--- src/rtl/tl_master_arbiter_if.sv ---
// tl_master_arbiter_if
//   One TileLink-UL link (A request channel + D response channel) with a
//   parameterised source width.  The requester side uses modport master;
//   the responder side uses modport slave.
//   Parameter : SRC_W - width of a_source / d_source
//   A channel : a_ready, a_valid, a_opcode[2:0], a_param[2:0], a_size[3:0],
//               a_source, a_address[31:0], a_mask[7:0], a_data[63:0], a_corrupt
//   D channel : d_ready, d_valid, d_opcode[2:0], d_param[1:0], d_size[3:0],
//               d_source, d_sink, d_denied, d_data[63:0], d_corrupt
interface tl_master_arbiter_if #(
  parameter int SRC_W = 1
);
  logic             a_ready;
  logic             a_valid;
  logic [2:0]       a_opcode;
  logic [2:0]       a_param;
  logic [3:0]       a_size;
  logic [SRC_W-1:0] a_source;
  logic [31:0]      a_address;
  logic [7:0]       a_mask;
  logic [63:0]      a_data;
  logic             a_corrupt;

  logic             d_ready;
  logic             d_valid;
  logic [2:0]       d_opcode;
  logic [1:0]       d_param;
  logic [3:0]       d_size;
  logic [SRC_W-1:0] d_source;
  logic             d_sink;
  logic             d_denied;
  logic [63:0]      d_data;
  logic             d_corrupt;

  modport master (
    input  a_ready,
    output a_valid, a_opcode, a_param, a_size, a_source, a_address, a_mask, a_data, a_corrupt,
    output d_ready,
    input  d_valid, d_opcode, d_param, d_size, d_source, d_sink, d_denied, d_data, d_corrupt
  );

  modport slave (
    output a_ready,
    input  a_valid, a_opcode, a_param, a_size, a_source, a_address, a_mask, a_data, a_corrupt,
    input  d_ready,
    output d_valid, d_opcode, d_param, d_size, d_source, d_sink, d_denied, d_data, d_corrupt
  );
endinterface

--- src/rtl/tl_master_arbiter.sv ---
// tl_master_arbiter
//   Two-requester TileLink-UL A-channel arbiter with D-channel response
//   routing.  The downstream source is {requester, upstream source}; the
//   D response is steered back by d_source[1].  Each requester may have at
//   most MAX_INFLIGHT outstanding A requests.
//   Optional feature: define TL_ARB_ROUND_ROBIN_EN for round-robin
//   arbitration; otherwise requester 0 has fixed priority.
// Ports:
//   clock      - sole clock, rising edge
//   reset      - asynchronous, active-high
//   r0, r1     - upstream requester links (slave modport, 1-bit source)
//   tl_master  - downstream link (master modport, 2-bit source)
module tl_master_arbiter #(
  parameter int MAX_INFLIGHT = 2
) (
  input  logic                 clock,
  input  logic                 reset,
  tl_master_arbiter_if.slave   r0,
  tl_master_arbiter_if.slave   r1,
  tl_master_arbiter_if.master  tl_master
);

  localparam logic [2:0] LP_MAX_INFLIGHT = 3'(MAX_INFLIGHT);

  typedef enum logic [1:0] {
    IDLE   = 2'd0,
    GRANT0 = 2'd1,
    GRANT1 = 2'd2
  } state_t;

  state_t     r_state;
  state_t     w_state_nxt;
  logic [2:0] r_inflight0;
  logic [2:0] r_inflight1;

  logic       w_elig0;
  logic       w_elig1;
  logic       w_pick1;
  logic       w_granted;
  logic       w_sel1;
  logic       w_a_valid;
  logic       w_a_fire;
  logic       w_d_sel1;
  logic       w_d_ready;
  logic       w_d_fire;
  logic [3:0] w_a_size;
  logic       w_a_corrupt;

  // A response for a requester with nothing outstanding is still forwarded,
  // but must not wrap the counter; only a "real" decrement cancels an increment.
  function automatic logic [2:0] f_next_inflight(input logic [2:0] cnt,
                                                 input logic       inc,
                                                 input logic       dec);
    logic       dec_eff;
    logic [2:0] nxt;
    dec_eff = dec && (cnt != 3'd0);
    nxt     = cnt;
    if (inc && !dec_eff)      nxt = cnt + 3'd1;
    else if (dec_eff && !inc) nxt = cnt - 3'd1;
    return nxt;
  endfunction

  assign w_elig0 = r0.a_valid && (r_inflight0 < LP_MAX_INFLIGHT);
  assign w_elig1 = r1.a_valid && (r_inflight1 < LP_MAX_INFLIGHT);

`ifdef TL_ARB_ROUND_ROBIN_EN
  // r_rr names the preferred requester; it flips to the other one on each grant.
  logic r_rr;

  always_ff @(posedge clock or posedge reset) begin
    if (reset)         r_rr <= 1'b0;
    else if (w_a_fire) r_rr <= ~w_sel1;
  end

  assign w_pick1 = w_elig1 && (!w_elig0 || r_rr);
`else
  assign w_pick1 = w_elig1 && !w_elig0;
`endif

  always_ff @(posedge clock or posedge reset) begin
    if (reset) begin
      r_state     <= IDLE;
      r_inflight0 <= 3'd0;
      r_inflight1 <= 3'd0;
    end else begin
      r_state     <= w_state_nxt;
      r_inflight0 <= f_next_inflight(r_inflight0, w_a_fire && !w_sel1, w_d_fire && !w_d_sel1);
      r_inflight1 <= f_next_inflight(r_inflight1, w_a_fire &&  w_sel1, w_d_fire &&  w_d_sel1);
    end
  end

  // The grant is held until the A beat fires so the downstream payload stays stable.
  always_comb begin
    w_state_nxt = r_state;
    case (r_state)
      IDLE:           if (w_elig0 || w_elig1) w_state_nxt = w_pick1 ? GRANT1 : GRANT0;
      GRANT0, GRANT1: if (w_a_fire) w_state_nxt = IDLE;
      default:        w_state_nxt = IDLE;
    endcase
  end

  assign w_granted = (r_state == GRANT0) || (r_state == GRANT1);
  assign w_sel1    = (r_state == GRANT1);
  assign w_a_valid = w_granted && (w_sel1 ? r1.a_valid : r0.a_valid);
  assign w_a_fire  = w_a_valid && tl_master.a_ready;

  assign r0.a_ready = tl_master.a_ready && (r_state == GRANT0);
  assign r1.a_ready = tl_master.a_ready && (r_state == GRANT1);

  // Only single-beat transfers are supported; larger sizes are passed but flagged corrupt.
  assign w_a_size    = w_sel1 ? r1.a_size : r0.a_size;
  assign w_a_corrupt = (w_sel1 ? r1.a_corrupt : r0.a_corrupt) || (w_a_size > 4'd3);

  assign tl_master.a_valid   = w_a_valid;
  assign tl_master.a_opcode  = w_sel1 ? r1.a_opcode  : r0.a_opcode;
  assign tl_master.a_param   = w_sel1 ? r1.a_param   : r0.a_param;
  assign tl_master.a_size    = w_a_size;
  assign tl_master.a_source  = {w_sel1, (w_sel1 ? r1.a_source : r0.a_source)};
  assign tl_master.a_address = w_sel1 ? r1.a_address : r0.a_address;
  assign tl_master.a_mask    = w_sel1 ? r1.a_mask    : r0.a_mask;
  assign tl_master.a_data    = w_sel1 ? r1.a_data    : r0.a_data;
  assign tl_master.a_corrupt = w_a_corrupt;

  // D path is purely combinational and independent of the A grant; reset
  // masks the handshakes because the inputs are not under our control.
  assign w_d_sel1  = tl_master.d_source[1];
  assign w_d_ready = (w_d_sel1 ? r1.d_ready : r0.d_ready) && !reset;
  assign w_d_fire  = tl_master.d_valid && w_d_ready;

  assign tl_master.d_ready = w_d_ready;

  assign r0.d_valid   = tl_master.d_valid && !w_d_sel1 && !reset;
  assign r0.d_opcode  = tl_master.d_opcode;
  assign r0.d_param   = tl_master.d_param;
  assign r0.d_size    = tl_master.d_size;
  assign r0.d_source  = tl_master.d_source[0];
  assign r0.d_sink    = tl_master.d_sink;
  assign r0.d_denied  = tl_master.d_denied;
  assign r0.d_data    = tl_master.d_data;
  assign r0.d_corrupt = tl_master.d_corrupt;

  assign r1.d_valid   = tl_master.d_valid && w_d_sel1 && !reset;
  assign r1.d_opcode  = tl_master.d_opcode;
  assign r1.d_param   = tl_master.d_param;
  assign r1.d_size    = tl_master.d_size;
  assign r1.d_source  = tl_master.d_source[0];
  assign r1.d_sink    = tl_master.d_sink;
  assign r1.d_denied  = tl_master.d_denied;
  assign r1.d_data    = tl_master.d_data;
  assign r1.d_corrupt = tl_master.d_corrupt;

endmodule

--- src/flat_wrapper.sv ---
// flat-port wrapper written by rule: the top's interface ports become plain ports
module tl_master_arbiter_flat 
#(
  parameter int MAX_INFLIGHT = 2
)
  (clock, reset, r0_a_ready, r0_a_valid, r0_a_opcode, r0_a_param, r0_a_size, r0_a_source, r0_a_address, r0_a_mask, r0_a_data, r0_a_corrupt, r0_d_ready, r0_d_valid, r0_d_opcode, r0_d_param, r0_d_size, r0_d_source, r0_d_sink, r0_d_denied, r0_d_data, r0_d_corrupt, r1_a_ready, r1_a_valid, r1_a_opcode, r1_a_param, r1_a_size, r1_a_source, r1_a_address, r1_a_mask, r1_a_data, r1_a_corrupt, r1_d_ready, r1_d_valid, r1_d_opcode, r1_d_param, r1_d_size, r1_d_source, r1_d_sink, r1_d_denied, r1_d_data, r1_d_corrupt, tl_master_a_ready, tl_master_a_valid, tl_master_a_opcode, tl_master_a_param, tl_master_a_size, tl_master_a_source, tl_master_a_address, tl_master_a_mask, tl_master_a_data, tl_master_a_corrupt, tl_master_d_ready, tl_master_d_valid, tl_master_d_opcode, tl_master_d_param, tl_master_d_size, tl_master_d_source, tl_master_d_sink, tl_master_d_denied, tl_master_d_data, tl_master_d_corrupt);
  tl_master_arbiter_if #(.SRC_W(1)) r0_i ();
  tl_master_arbiter_if #(.SRC_W(1)) r1_i ();
  tl_master_arbiter_if #(.SRC_W(2)) tl_master_i ();
  input  logic clock;
  input  logic reset;
  output wire logic [$bits(r0_i.a_ready)-1:0] r0_a_ready;
  input wire logic [$bits(r0_i.a_valid)-1:0] r0_a_valid;
  input wire logic [$bits(r0_i.a_opcode)-1:0] r0_a_opcode;
  input wire logic [$bits(r0_i.a_param)-1:0] r0_a_param;
  input wire logic [$bits(r0_i.a_size)-1:0] r0_a_size;
  input wire logic [$bits(r0_i.a_source)-1:0] r0_a_source;
  input wire logic [$bits(r0_i.a_address)-1:0] r0_a_address;
  input wire logic [$bits(r0_i.a_mask)-1:0] r0_a_mask;
  input wire logic [$bits(r0_i.a_data)-1:0] r0_a_data;
  input wire logic [$bits(r0_i.a_corrupt)-1:0] r0_a_corrupt;
  input wire logic [$bits(r0_i.d_ready)-1:0] r0_d_ready;
  output wire logic [$bits(r0_i.d_valid)-1:0] r0_d_valid;
  output wire logic [$bits(r0_i.d_opcode)-1:0] r0_d_opcode;
  output wire logic [$bits(r0_i.d_param)-1:0] r0_d_param;
  output wire logic [$bits(r0_i.d_size)-1:0] r0_d_size;
  output wire logic [$bits(r0_i.d_source)-1:0] r0_d_source;
  output wire logic [$bits(r0_i.d_sink)-1:0] r0_d_sink;
  output wire logic [$bits(r0_i.d_denied)-1:0] r0_d_denied;
  output wire logic [$bits(r0_i.d_data)-1:0] r0_d_data;
  output wire logic [$bits(r0_i.d_corrupt)-1:0] r0_d_corrupt;
  output wire logic [$bits(r1_i.a_ready)-1:0] r1_a_ready;
  input wire logic [$bits(r1_i.a_valid)-1:0] r1_a_valid;
  input wire logic [$bits(r1_i.a_opcode)-1:0] r1_a_opcode;
  input wire logic [$bits(r1_i.a_param)-1:0] r1_a_param;
  input wire logic [$bits(r1_i.a_size)-1:0] r1_a_size;
  input wire logic [$bits(r1_i.a_source)-1:0] r1_a_source;
  input wire logic [$bits(r1_i.a_address)-1:0] r1_a_address;
  input wire logic [$bits(r1_i.a_mask)-1:0] r1_a_mask;
  input wire logic [$bits(r1_i.a_data)-1:0] r1_a_data;
  input wire logic [$bits(r1_i.a_corrupt)-1:0] r1_a_corrupt;
  input wire logic [$bits(r1_i.d_ready)-1:0] r1_d_ready;
  output wire logic [$bits(r1_i.d_valid)-1:0] r1_d_valid;
  output wire logic [$bits(r1_i.d_opcode)-1:0] r1_d_opcode;
  output wire logic [$bits(r1_i.d_param)-1:0] r1_d_param;
  output wire logic [$bits(r1_i.d_size)-1:0] r1_d_size;
  output wire logic [$bits(r1_i.d_source)-1:0] r1_d_source;
  output wire logic [$bits(r1_i.d_sink)-1:0] r1_d_sink;
  output wire logic [$bits(r1_i.d_denied)-1:0] r1_d_denied;
  output wire logic [$bits(r1_i.d_data)-1:0] r1_d_data;
  output wire logic [$bits(r1_i.d_corrupt)-1:0] r1_d_corrupt;
  input wire logic [$bits(tl_master_i.a_ready)-1:0] tl_master_a_ready;
  output wire logic [$bits(tl_master_i.a_valid)-1:0] tl_master_a_valid;
  output wire logic [$bits(tl_master_i.a_opcode)-1:0] tl_master_a_opcode;
  output wire logic [$bits(tl_master_i.a_param)-1:0] tl_master_a_param;
  output wire logic [$bits(tl_master_i.a_size)-1:0] tl_master_a_size;
  output wire logic [$bits(tl_master_i.a_source)-1:0] tl_master_a_source;
  output wire logic [$bits(tl_master_i.a_address)-1:0] tl_master_a_address;
  output wire logic [$bits(tl_master_i.a_mask)-1:0] tl_master_a_mask;
  output wire logic [$bits(tl_master_i.a_data)-1:0] tl_master_a_data;
  output wire logic [$bits(tl_master_i.a_corrupt)-1:0] tl_master_a_corrupt;
  output wire logic [$bits(tl_master_i.d_ready)-1:0] tl_master_d_ready;
  input wire logic [$bits(tl_master_i.d_valid)-1:0] tl_master_d_valid;
  input wire logic [$bits(tl_master_i.d_opcode)-1:0] tl_master_d_opcode;
  input wire logic [$bits(tl_master_i.d_param)-1:0] tl_master_d_param;
  input wire logic [$bits(tl_master_i.d_size)-1:0] tl_master_d_size;
  input wire logic [$bits(tl_master_i.d_source)-1:0] tl_master_d_source;
  input wire logic [$bits(tl_master_i.d_sink)-1:0] tl_master_d_sink;
  input wire logic [$bits(tl_master_i.d_denied)-1:0] tl_master_d_denied;
  input wire logic [$bits(tl_master_i.d_data)-1:0] tl_master_d_data;
  input wire logic [$bits(tl_master_i.d_corrupt)-1:0] tl_master_d_corrupt;
  assign r0_a_ready = r0_i.a_ready;
  assign r0_i.a_valid = r0_a_valid;
  assign r0_i.a_opcode = r0_a_opcode;
  assign r0_i.a_param = r0_a_param;
  assign r0_i.a_size = r0_a_size;
  assign r0_i.a_source = r0_a_source;
  assign r0_i.a_address = r0_a_address;
  assign r0_i.a_mask = r0_a_mask;
  assign r0_i.a_data = r0_a_data;
  assign r0_i.a_corrupt = r0_a_corrupt;
  assign r0_i.d_ready = r0_d_ready;
  assign r0_d_valid = r0_i.d_valid;
  assign r0_d_opcode = r0_i.d_opcode;
  assign r0_d_param = r0_i.d_param;
  assign r0_d_size = r0_i.d_size;
  assign r0_d_source = r0_i.d_source;
  assign r0_d_sink = r0_i.d_sink;
  assign r0_d_denied = r0_i.d_denied;
  assign r0_d_data = r0_i.d_data;
  assign r0_d_corrupt = r0_i.d_corrupt;
  assign r1_a_ready = r1_i.a_ready;
  assign r1_i.a_valid = r1_a_valid;
  assign r1_i.a_opcode = r1_a_opcode;
  assign r1_i.a_param = r1_a_param;
  assign r1_i.a_size = r1_a_size;
  assign r1_i.a_source = r1_a_source;
  assign r1_i.a_address = r1_a_address;
  assign r1_i.a_mask = r1_a_mask;
  assign r1_i.a_data = r1_a_data;
  assign r1_i.a_corrupt = r1_a_corrupt;
  assign r1_i.d_ready = r1_d_ready;
  assign r1_d_valid = r1_i.d_valid;
  assign r1_d_opcode = r1_i.d_opcode;
  assign r1_d_param = r1_i.d_param;
  assign r1_d_size = r1_i.d_size;
  assign r1_d_source = r1_i.d_source;
  assign r1_d_sink = r1_i.d_sink;
  assign r1_d_denied = r1_i.d_denied;
  assign r1_d_data = r1_i.d_data;
  assign r1_d_corrupt = r1_i.d_corrupt;
  assign tl_master_i.a_ready = tl_master_a_ready;
  assign tl_master_a_valid = tl_master_i.a_valid;
  assign tl_master_a_opcode = tl_master_i.a_opcode;
  assign tl_master_a_param = tl_master_i.a_param;
  assign tl_master_a_size = tl_master_i.a_size;
  assign tl_master_a_source = tl_master_i.a_source;
  assign tl_master_a_address = tl_master_i.a_address;
  assign tl_master_a_mask = tl_master_i.a_mask;
  assign tl_master_a_data = tl_master_i.a_data;
  assign tl_master_a_corrupt = tl_master_i.a_corrupt;
  assign tl_master_d_ready = tl_master_i.d_ready;
  assign tl_master_i.d_valid = tl_master_d_valid;
  assign tl_master_i.d_opcode = tl_master_d_opcode;
  assign tl_master_i.d_param = tl_master_d_param;
  assign tl_master_i.d_size = tl_master_d_size;
  assign tl_master_i.d_source = tl_master_d_source;
  assign tl_master_i.d_sink = tl_master_d_sink;
  assign tl_master_i.d_denied = tl_master_d_denied;
  assign tl_master_i.d_data = tl_master_d_data;
  assign tl_master_i.d_corrupt = tl_master_d_corrupt;
  tl_master_arbiter #(.MAX_INFLIGHT(MAX_INFLIGHT)) u_core (.clock(clock), .reset(reset), .r0(r0_i), .r1(r1_i), .tl_master(tl_master_i));
endmodule
--- config.mk ---
export PLATFORM = asap7
export DESIGN_NAME = tl_master_arbiter_flat
export DESIGN_NICKNAME = d
export VERILOG_FILES = /design/src/rtl/tl_master_arbiter_if.sv /design/src/rtl/tl_master_arbiter.sv /design/src/flat_wrapper.sv
export SDC_FILE = /design/constraint.sdc
export NUM_CORES = 1
export LEC_CHECK = 0
export BUFFER_PORTS_ARGS = -buffer_cell BUFx2_ASAP7_75t_R
export CORE_AREA = 1.2 1.2 19.4 19.6
export CORNER = TC
export DETAILED_ROUTE_END_ITERATION = 16
export DIE_AREA = 0 0 20.6 20.8
export PLACE_DENSITY = 0.41
export SYNTH_ARGS = -nofsm -noshare
export SYNTH_HDL_FRONTEND = slang
export SYNTH_SLANG_ARGS = --single-unit
--- constraint.sdc ---
# times in ps, capacitances in fF
create_clock -name clock -period 787 [get_ports clock]
set_clock_uncertainty 5 [all_clocks]
set_input_delay 78.7 -clock clock [delete_from_list [all_inputs] [get_ports clock]]
set_output_delay 78.7 -clock clock [all_outputs]
set_load 5 [all_outputs]
* Word-level counts from Yosys, hierarchy flattened
Index checks and enable logic that the tools add are counted.
** Storage, ports and cells
- Register bits :: 8
- Input bits :: 318
- Word-level logic and storage cells :: 73
** Operators by class
- $add $sub $neg :: 4
- Magnitude comparators :: 3
- Equal/unequal tests :: 4
- Multiplexer cells :: 18
- Reductions and logical operators :: 41
** Operators by type and width (count)
- 2-to-1 mux 64 bit :: 1
- 2-to-1 mux 32 bit :: 1
- logical AND 1 bit :: 23
- 2-to-1 mux 3 bit :: 6
- logical NOT 1 bit :: 8
- 2-to-1 mux 8 bit :: 1
- adder 3 x 1 -> 3 bit (second input constant) :: 2
- less-than comparator 3 x 2 -> 1 bit (second input constant) :: 2
- 2-to-1 mux 2 bit :: 3
- nonzero test 3 bit :: 2
- subtractor 3 x 1 -> 3 bit (second input constant) :: 2
- greater-than comparator 4 x 2 -> 1 bit (second input constant) :: 1
- 2-to-1 mux 1 bit :: 4
- 2-to-1 mux 4 bit :: 1
- inequality test 2 x 1 -> 1 bit (second input constant) :: 2
- case mux 2 bit (2 select lines) :: 1
- nonzero test 2 bit :: 2
- logical OR 1 bit :: 3
- == test 2 x 1 -> 1 bit (second input constant) :: 1
- == test 2 bit (second input constant) :: 1
- logical NOT 2 bit :: 1
- AND reduction 2 bit :: 1
- OR reduction 2 bit :: 1

* Logic depth before layout (Yosys ltp)
Gate-level depths: netlist of run 1.
- Depth after elaboration :: 9
- Depth in mapped cells :: 9

* Worst setup path before layout of run 1
Ideal clock, no wire load.
- Path type :: input to register
- From :: input port r1_d_ready
- To :: register u_core.r_inflight1[1]
- Library setup time :: 27.6 ps
- Data arrival time :: 300.4 ps
- Path slack :: 454.0 ps
- Cell stages on the path :: 9
- Cells stage by stage :: NAND2x1 > OR3x1 > BUFx6f > OAI21x1 > FAx1 > AO21x1 > AND2x2 > AO21x1 > OAI22x1
** Between the ends
- Word-level cells in the longest chain between the ends :: 8
** RTL lines
- start, declared :: RTL line flat_wrapper.sv:42 : input wire logic [$bits(r1_i.d_ready)-1:0] r1_d_ready;
- 2-to-1 mux 1 bit (*) :: RTL line tl_master_arbiter.sv:127 : assign w_d_ready = (w_d_sel1 ? r1.d_ready : r0.d_ready) && !reset;
- logical AND 1 bit (*) :: RTL line tl_master_arbiter.sv:127
- logical AND 1 bit (*) :: RTL line tl_master_arbiter.sv:128 : assign w_d_fire = tl_master.d_valid && w_d_ready;
- logical AND 1 bit (*) :: RTL line tl_master_arbiter.sv:88 : r_inflight1 <= f_next_inflight(r_inflight1, w_a_fire && w_sel1, w_d_fire && w_d_sel1);
- logical AND 1 bit (*) :: RTL line tl_master_arbiter.sv:56 : dec_eff = dec && (cnt != 3'd0);
- logical NOT 1 bit :: RTL line tl_master_arbiter.sv:58 : if (inc && !dec_eff) nxt = cnt + 3'd1;
- logical AND 1 bit :: RTL line tl_master_arbiter.sv:58
- 2-to-1 mux 3 bit or nonzero test 2 bit (tied branches)
- end signal, assigned :: RTL line tl_master_arbiter.sv:88
- end, declared :: RTL line tl_master_arbiter.sv:34 : logic [2:0] r_inflight1;
Mark *: on every way between the ends. The rest lies on a longest branch, timed or not.
A chain may end at the register's enable or synchronous reset.

* Worst setup path in the final report of run 1
- From :: register u_core.r_state[1]
- To :: output port tl_master_a_data[33]
** Between the ends
- Word-level cells in the longest chain between the ends :: 2
** RTL lines
- start, declared :: RTL line tl_master_arbiter.sv:31 : state_t r_state;
- start signal, assigned :: RTL line tl_master_arbiter.sv:86 : r_state <= w_state_nxt;
- == test 2 bit :: RTL line tl_master_arbiter.sv:103 : assign w_sel1 = (r_state == GRANT1);
- 2-to-1 mux 64 bit :: RTL line tl_master_arbiter.sv:121 : assign tl_master.a_data = w_sel1 ? r1.a_data : r0.a_data;
- end, declared :: RTL line flat_wrapper.sv:60 : output wire logic [$bits(tl_master_i.a_data)-1:0] tl_master_a_data;
No other way between the ends.

==> impl_metrics.py, run 1 <==
metrics = {
    "pwr": {
        "combPwrFrac_pct": 86.5,
        "powerDensity_mw_per_mm2": 4944,
        "switchingPower_uw": 175.5,
        "p_seq_share_pct": 9.9,
        "leakage_uw": 0.05142,
        "switching_share_pct": 57.57,
        "peakVddDrop_mv": 1.659,
        "clock_power_share_pct": 3.6,
        "p_int_uw": 129.3,
    },
    "global_route": {
        "grt_use_total_pct": 5.615,
        "first_global_vias": 4991,
        "grt_max_degree": 121,
        "grt_overflow": 0,
        "grt_first_pass_wirelength_um": 3054,
    },
    "critical_path": {
        "r2r_cells": 8,
        "cp-startpoint": "u_core.r_state[1]",
        "worstPathMaxFanout": 67,
        "r2r_start": "u_core.r_state[1]",
        "worst_setup_path_start_kind": "register",
        "ff2ff_setup_slack_ps": 373,
        "arrival_ps": 452,
        "worstSetupPathType": "reg2out",
        "end_kind": "primary output",
        "required_ps": 703,
    },
    "floorplanning": {
        "core_area_sq_um": 328.2,
        "die_y_um": 20.80,
        "rows": 67,
        "die_w_um": 20.60,
        "io_pins": 595,
        "initial_core_util_pct": 13.56,
        "die-area_sq_um": 428.5,
    },
    "layout": {
        "area.growth.synth_to_final_pct": 38.53,
        "drive_gt1_share_pct": 55.36,
        "mostFrequentLayoutCell": "BUFx2",
        "final_cell_mix": "363 x BUFx2, 126 x AND3x1, 125 x AO21x1",
        "nets": 1012,
        "antenna_cells": 0,
        "fillerInstances": 1473,
    },
    "placed_design": {
        "port_buffers": 363,
        "routabilityCongestion": 0.5759,
        "post-dp-hpwl_um": 1800,
    },
    "routing": {
        "drc_errors": 0,
        "wl_m2_um": 739,
        "ant_nets": 0,
        "drt-total-wl_um": 2178,
        "via_count": 5389,
        "drt_first_iter_violations": 123,
        "m4WireLength_um": 290,
        "via_per_inst": 6.540,
        "wire_per_inst_um": 2.643,
        "drt_pass1_iterations": 3,
        "dr_wl_m3_um": 750,
    },
    "timing": {
        "fin_hold_ws_ps": 50.41,
        "final.setup.tns_ps": 0,
        "maxSlewHeadroom_pct": 18.14,
        "post-route-min-period_ps": 536.1,
        "setup_viol": 0,
        "rsz0062_at_grt": "false",
        "finalCritPeriodShare_pct": 68.12,
        "worstMarginPinSlew_ps": 262.0,
        "max_freq_ghz": 1.865,
        "final-hold-violation-count": 0,
        "maxSlewViolCount": 0,
    },
    "logic_synthesis": {
        "synth_cells": 508,
        "yosysWarnings": 1,
        "syn_area_sq_um": 44.50,
        "syn_avg_cell_area_sq_um": 0.08759,
        "synthDistinctLibCells": 25,
        "synth-seq-area-share_pct": 6.815,
        "synth_seq_cells": 8,
    },
    "clock_network": {
        "post_cts_resized": 0,
        "cts_max_level": 1,
        "clk_path_buf_depth": 2,
        "cts_sinks": 8,
        "cts_root_buf": "BUFx4",
        "cts_setup_buffers": 0,
        "clk_latency_ps": 46,
        "path_clk_slew_ps": 13,
        "cts_tree": "done",
        "hold_buffers": 0,
        "numCtsBuffers": 3,
    },
    "run": {
        "cap_violations": 0,
    },
    "worst_hold_path": {
        "hold_path_class": "in2async",
    },
    "outcome": {
        "status": "finished clean",
    },
}
## through the flow
step	worst slack (ps)	utilization [%]	area [sq um]	total power (uW)	cells
4_1_cts	254.2	18.78	61.64	307.8	824
5_1_grt	232.0	18.78	61.64	318.6	824
3_3_place_gp	299.7	18.69	61.34	297.6	821
2_1_floorplan	454.0	-	44.80	265.7	515
6_report	250.9	18.78	61.64	304.8	824
3_5_place_dp	310.2	18.69	61.34	296.1	821
## cell usage after synthesis
cell type / instances / area (sq um)
AND2x2: 4 / 0.3499
AND3x1: 126 / 11.02
AND4x1: 3 / 0.3062
AO21x1: 125 / 10.94
AOI211x1: 2 / 0.3499
AOI21x1: 1 / 0.1166
BUFx2: 192 / 14.00
BUFx3: 2 / 0.1750
BUFx6f: 1 / 0.1458
DFFASRHQNx1: 8 / 3.033
FAx1: 2 / 0.4082
INVx1: 13 / 0.5686
INVx2: 1 / 0.05832
NAND2x1: 3 / 0.2624
NOR2x1: 5 / 0.4374
OA211x2: 1 / 0.1166
OA21x2: 4 / 0.4082
OAI21x1: 1 / 0.1166
OAI22x1: 1 / 0.1458
OR3x1: 5 / 0.4374
OR4x1: 1 / 0.1021
OR5x1: 1 / 0.1166
TIEHIx1: 1 / 0.04374
XNOR2x1: 3 / 0.5249
XNOR2x2: 2 / 0.3208
## registers in the layout (all words and copies together), names as in the netlist
register / flops
u_core.r_inflight1: 3
u_core.r_state: 2
u_core.r_inflight0: 3
## logic make-up after synthesis
kind of cell	synth area share, %
buf+inv	33.58
simple gates	29.29
compound gates	27.39
flops	6.815
xor+xnor	1.900
fa+ha+maj	0.9174
other cells	0.09830
## metal layers
metal	vias to the layer above	track usage (%)
M2	2471	11.67
M4	385	2.834
M3	491	8.491
M7	-	0
M1	1943	-
M6	4	1.943
M5	95	4.015
## final cells by class
| type | instances | area (sq um) | share of cell area, % |
|---|---|---|---|
| sequential | 8 | 3.033 | 4.920 |
| clock buffer | 3 | 0.3062 | 0.4967 |
| timing repair buffer | 367 | 26.93 | 43.69 |
| tie | 8 | 0.3499 | 0.5676 |
| inverter | 14 | 0.6415 | 1.041 |
| tap | 134 | 3.907 | 6.339 |
| multi-input combinational | 290 | 26.48 | 42.95 |
## power by group through the flow
stage | clock (uW) | combinational [uW] | sequential [uW]
2_1_floorplan | 0 | 238 | 27.9
5_1_grt | 11.7 | 276 | 31.1
3_3_place_gp | 0 | 267 | 30.6
6_report | 10.9 | 264 | 30.3
3_5_place_dp | 0 | 266 | 30.5
4_1_cts | 11.2 | 266 | 30.4
## worst max-delay path: stages, from the launching register on
cell and delay [ps]:
DFFASRHQNx1 78, INVx3 51, NAND2x1 105, BUFx6f 53
AO21x1 39, BUFx2 29
## path summary, 6_finish.rpt
path	to
setup / recovery	tl_master_a_data[33]
hold / removal	u_core.r_inflight0[0]
setup reg to reg	u_core.r_inflight1[1]
hold reg to reg	u_core.r_inflight0[2]
max in group asynchronous	u_core.r_state[0]
min in group clock	u_core.r_inflight0[2]
(Power assumes the default switching activity.)
==> inputs of run 2 (changes only) <==
CORE_AREA = 1.2 1.2 18.9 19.1   (was 1.2 1.2 19.4 19.6)
DIE_AREA = 0 0 20.1 20.3   (was 0 0 20.6 20.8)
PLACE_DENSITY = 0.43   (was 0.41)
clock period = 530 ps   (was 787 ps; I/O delays follow)
==> impl_metrics.py, run 2 (same netlist as run 1, synthesis figures left out) <==
metrics = {
    "floorplanning": {
        "io_pins": 595,
        "rows": 65,
        "core_area_sq_um": 309.9,
        "die-area_sq_um": 408.0,
        "initial_core_util_pct": 14.36,
        "die_y_um": 20.30,
        "die_w_um": 20.10,
    },
    "critical_path": {
        "worstPathMaxFanout": 64,
        "crit_slowest_cell": "DFFASRHQNx1",
        "crit_chain": "INVx3 > BUFx3 > AND3x1 > AO21x1 > BUFx2",
        "worst_setup_path_start_kind": "register",
        "crit_family": "buffers and inverters",
        "required_ps": 472,
        "arrival_ps": 344,
        "worst-path-buf-inv": 3,
        "slowest_delay_ps": 81,
        "worstSetupPathType": "reg2out",
        "end_kind": "primary output",
    },
    "global_route": {
        "first_global_vias": 4957,
        "grt_first_pass_wirelength_um": 2982,
        "grt_max_degree": 69,
        "grt_use_total_pct": 5.782,
        "grt_overflow": 0,
    },
    "clock_network": {
        "hold_buffers": 0,
        "clk_latency_ps": 46,
        "cts_tree": "done",
        "cts_max_level": 1,
        "post_cts_resized": 0,
        "cts_sinks": 8,
        "cts_setup_buffers": 0,
        "path_clk_slew_ps": 14,
        "cts_root_buf": "BUFx4",
        "clk_path_buf_depth": 2,
        "numCtsBuffers": 3,
    },
    "timing": {
        "setup_viol": 0,
        "maxSlewViolCount": 0,
        "final.setup.tns_ps": 0,
        "max_freq_ghz": 2.491,
        "maxSlewHeadroom_pct": 34.87,
        "setup_ws_ps": 128.5,
        "final-hold-violation-count": 0,
        "post-route-min-period_ps": 401.5,
        "rsz0062_at_grt": "false",
        "finalCritPeriodShare_pct": 75.75,
        "worstMarginPinSlew_ps": 208.4,
    },
    "layout": {
        "antenna_cells": 0,
        "top_regs": "u_core.r_inflight0 x3, u_core.r_inflight1 x3, u_core.r_state x2",
        "drive_gt1_share_pct": 55.56,
        "nets": 1015,
        "mostFrequentLayoutCell": "BUFx2",
        "final_cell_mix": "363 x BUFx2, 126 x AND3x1, 125 x AO21x1",
        "area.growth.synth_to_final_pct": 38.73,
    },
    "placed_design": {
        "dpl_worst_slack_ps": 155.3,
        "port_buffers": 363,
        "post-dp-hpwl_um": 1805,
        "routabilityCongestion": 0.5729,
    },
    "routing": {
        "drt_first_iter_violations": 97,
        "drt_pass1_iterations": 4,
        "drc_errors": 0,
        "via_per_inst": 6.582,
        "ant_nets": 0,
        "via_count": 5417,
        "wl_m2_um": 686,
        "m4WireLength_um": 281,
        "wire_per_inst_um": 2.625,
        "drt-total-wl_um": 2160,
        "dr_wl_m3_um": 742,
    },
    "run": {
        "cap_violations": 0,
    },
    "pwr": {
        "p_total_uw": 453.7,
        "peakVddDrop_mv": 1.873,
        "leakage_uw": 0.05171,
        "powerDensity_mw_per_mm2": 7349,
    },
    "worst_hold_path": {
        "hold_path_class": "in2async",
    },
    "outcome": {
        "status": "finished clean",
    },
}
-- run 2: path summary, 6_finish.rpt --
kind,from,endpoint,slack (ps),depth (start not counted)
hold reg to reg,u_core.r_inflight0[2],u_core.r_inflight0[2],58,1
min in group clock,r0_a_valid,u_core.r_state[0],42,3
max in group asynchronous,reset,u_core.r_inflight0[2],474,2
hold / removal,reset,u_core.r_inflight0[0],24,2
setup reg to reg,u_core.r_state[0],u_core.r_inflight0[2],163,8
setup / recovery,u_core.r_state[1],tl_master_a_data[22],129,5
-- run 2: routing by layer --
layer / GRT usage (%) / share of wire [%] / vias up
M5: 4.756 / 17 / 132
M1: - / - / 1947
M3: 8.768 / 34 / 520
M4: 3.040 / 13 / 370
M2: 11.21 / 32 / 2444
M7: 0 / 0 / -
M6: 2.235 / 3.8 / 4
-- run 2: layout make-up --
type                       instances  area, sq um
timing repair buffer             370        27.13
clock buffer                       3       0.3062
multi-input combinational        290        26.48
sequential                         8        3.033
fill                            1450        248.2
tap                              130        3.791
tie                                8       0.3499
inverter                          14       0.6415
-- run 2: worst register-to-register path, stage delays in order, from the launching register on --
cell and delay, ps:
DFFASRHQNx1 67, BUFx3 60, INVx1 50, AND4x1 36, AND2x2 29, FAx1 28, AND3x1 33, AO21x1 20
XNOR2x1 22
-- run 2: where the power goes --
part	internal, uW	switching, uW	leakage [uW]
clock network	10.1	6.43	0.000358
logic	153	239	0.0499
registers	30.6	14.8	0.00140
-- run 2: through the flow --
stage               instances  hold slack (ps)  instance area, sq um  util (%)
global placement          820            60.81                 61.43     19.82
CTS                       823            26.34                 61.73     19.92
detailed placement        820            60.11                 61.43     19.82
global route              823            27.30                 61.73     19.92
floorplan                 515            46.29                 44.80         -
finish                    823            24.24                 61.73     19.92
==> inputs of run 3 (changes only) <==
clock period = 370 ps   (was 530 ps; I/O delays follow)
==> impl_metrics.py, run 3 (same netlist as run 1, synthesis figures left out) <==
metrics = {
    "outcome": {
        "status": "finished clean",
    },
    "timing": {
        "maxSlewViolCount": 0,
        "final-hold-violation-count": 0,
        "rsz0062_at_grt": "true",
        "worstMarginPinSlew_ps": 209.4,
        "maxSlewHeadroom_pct": 34.57,
        "max_freq_ghz": 2.734,
        "post-route-min-period_ps": 365.8,
        "finalCritPeriodShare_pct": 98.87,
        "setup_viol": 0,
        "final.setup.tns_ps": 0,
    },
    "global_route": {
        "m2_usage_pct": 10.43,
        "m3_usage_pct": 9.069,
        "grt_use_total_pct": 5.659,
        "busiest_layer": "M2",
        "use_m4_pct": 2.785,
        "grt_overflow": 0,
        "first_global_vias": 4964,
        "grt_first_pass_wirelength_um": 2923,
        "grt_max_degree": 79,
    },
    "routing": {
        "via_count": 5452,
        "drt_pass1_iterations": 3,
        "via_per_inst": 6.593,
        "drt-total-wl_um": 2119,
        "drc_errors": 0,
        "drt_first_iter_violations": 78,
        "ant_nets": 0,
        "wire_per_inst_um": 2.562,
    },
    "critical_path": {
        "worst-path-buf-inv": 3,
        "end_kind": "primary output",
        "worstSetupPathType": "reg2out",
        "worstPathMaxFanout": 62,
        "r2r-end": "u_core.r_inflight1[1]",
        "crit_chain": "INVx3 > BUFx4 > AND3x1 > AO21x1 > BUFx2",
        "slowest_delay_ps": 74,
        "ff2ff_setup_slack_ps": 32,
        "r2r_start": "u_core.r_state[1]",
        "cp-startpoint": "u_core.r_state[1]",
        "crit_slowest_cell": "DFFASRHQNx1",
        "crit_cells": 5,
        "worst_setup_path_start_kind": "register",
        "r2r_cells": 8,
        "arrival_ps": 324,
        "required_ps": 328,
        "crit_family": "buffers and inverters",
    },
    "floorplanning": {
        "io_pins": 595,
        "rows": 65,
        "die_y_um": 20.30,
        "die_w_um": 20.10,
        "die-area_sq_um": 408.0,
        "core_area_sq_um": 309.9,
        "initial_core_util_pct": 14.36,
    },
    "clock_network": {
        "hold_buffers": 0,
        "cts_root_buf": "BUFx4",
        "cts_sinks": 8,
        "clk_latency_ps": 46,
        "numCtsBuffers": 3,
        "cts_tree": "done",
        "clk_path_buf_depth": 2,
        "path_clk_slew_ps": 13,
        "cts_max_level": 1,
    },
    "layout": {
        "area.growth.synth_to_final_pct": 39.97,
        "drive_gt1_share_pct": 55.81,
        "final_cell_mix": "363 x BUFx2, 126 x AND3x1, 125 x AO21x1",
        "nets": 1019,
        "mostFrequentLayoutCell": "BUFx2",
        "antenna_cells": 0,
        "final_area_sq_um": 62.29,
        "top_regs": "u_core.r_inflight0 x3, u_core.r_inflight1 x3, u_core.r_state x2",
    },
    "placed_design": {
        "place_area_sq_um": 61.86,
        "post-dp-hpwl_um": 1767,
        "port_buffers": 363,
        "routabilityCongestion": 0.5591,
    },
    "pwr": {
        "peakVddDrop_mv": 4.195,
        "leakage_uw": 0.05301,
        "powerDensity_mw_per_mm2": 10550,
    },
    "run": {
        "cap_violations": 0,
    },
    "worst_hold_path": {
        "hold_path_class": "in2async",
    },
}
[run 3: cell types whose count changed in the layout (fill, tap and decap cells not counted), sizes merged]
cell | previous run | this run
BUF | 373 | 377
[run 3: layout make-up]
cell class / count / area (sq um)
inverters: 14 / 0.6415
clock buffers: 3 / 0.3062
well taps: 130 / 3.791
flip-flops and latches: 8 / 3.033
multi-input cells: 290 / 26.48
repair buffers: 374 / 27.69
tie cells: 8 / 0.3499
fillers: 1451 / 247.6
[run 3: layer usage]
layer  wire length, um  up-vias  part of all wire [%]
M3                 760      496                    36
M4                 283      385                    13
M6                  82        2                   3.9
M5                 364      133                    17
M1                   -     1956                     -
M2                 627     2480                    30
M7                   0        -                     0
[run 3: repair_timing]
action	4_1_cts	5_1_grt
resized for setup	0	2
setup endpoints to repair	0	73
setup buffers	0	1
[run 3: worst max-delay path by stage]
stage | to
after floorplan | u_core.r_inflight1[1]
after global placement | u_core.r_inflight1[1]
after detailed placement | u_core.r_inflight1[1]
after CTS | tl_master_a_corrupt
after global routing | tl_master_a_data[43]
final | tl_master_a_data[43]
[run 3: report_power, final]
group	internal, uW	switching (uW)
registers	43.8	16.5
clock network	14.5	8.63
logic	226	348
[run 3: stage by stage]
| stage | hold WS (ps) | total power [uW] | cells | utilization (%) | setup WS (ps) |
|---|---|---|---|---|---|
| 2_1_floorplan | 30.29 | 565.1 | 515 | - | 42.27 |
| 3_3_place_gp | 59.90 | 642.6 | 823 | 19.96 | 21.29 |
| 3_5_place_dp | 59.52 | 639.1 | 823 | 19.96 | 20.43 |
| 4_1_cts | 8.890 | 663.7 | 826 | 20.06 | 2.579 |
| 5_1_grt | 10.77 | 686.5 | 827 | 20.10 | -3.378 |
| 6_report | 7.800 | 657.3 | 827 | 20.10 | 4.177 |
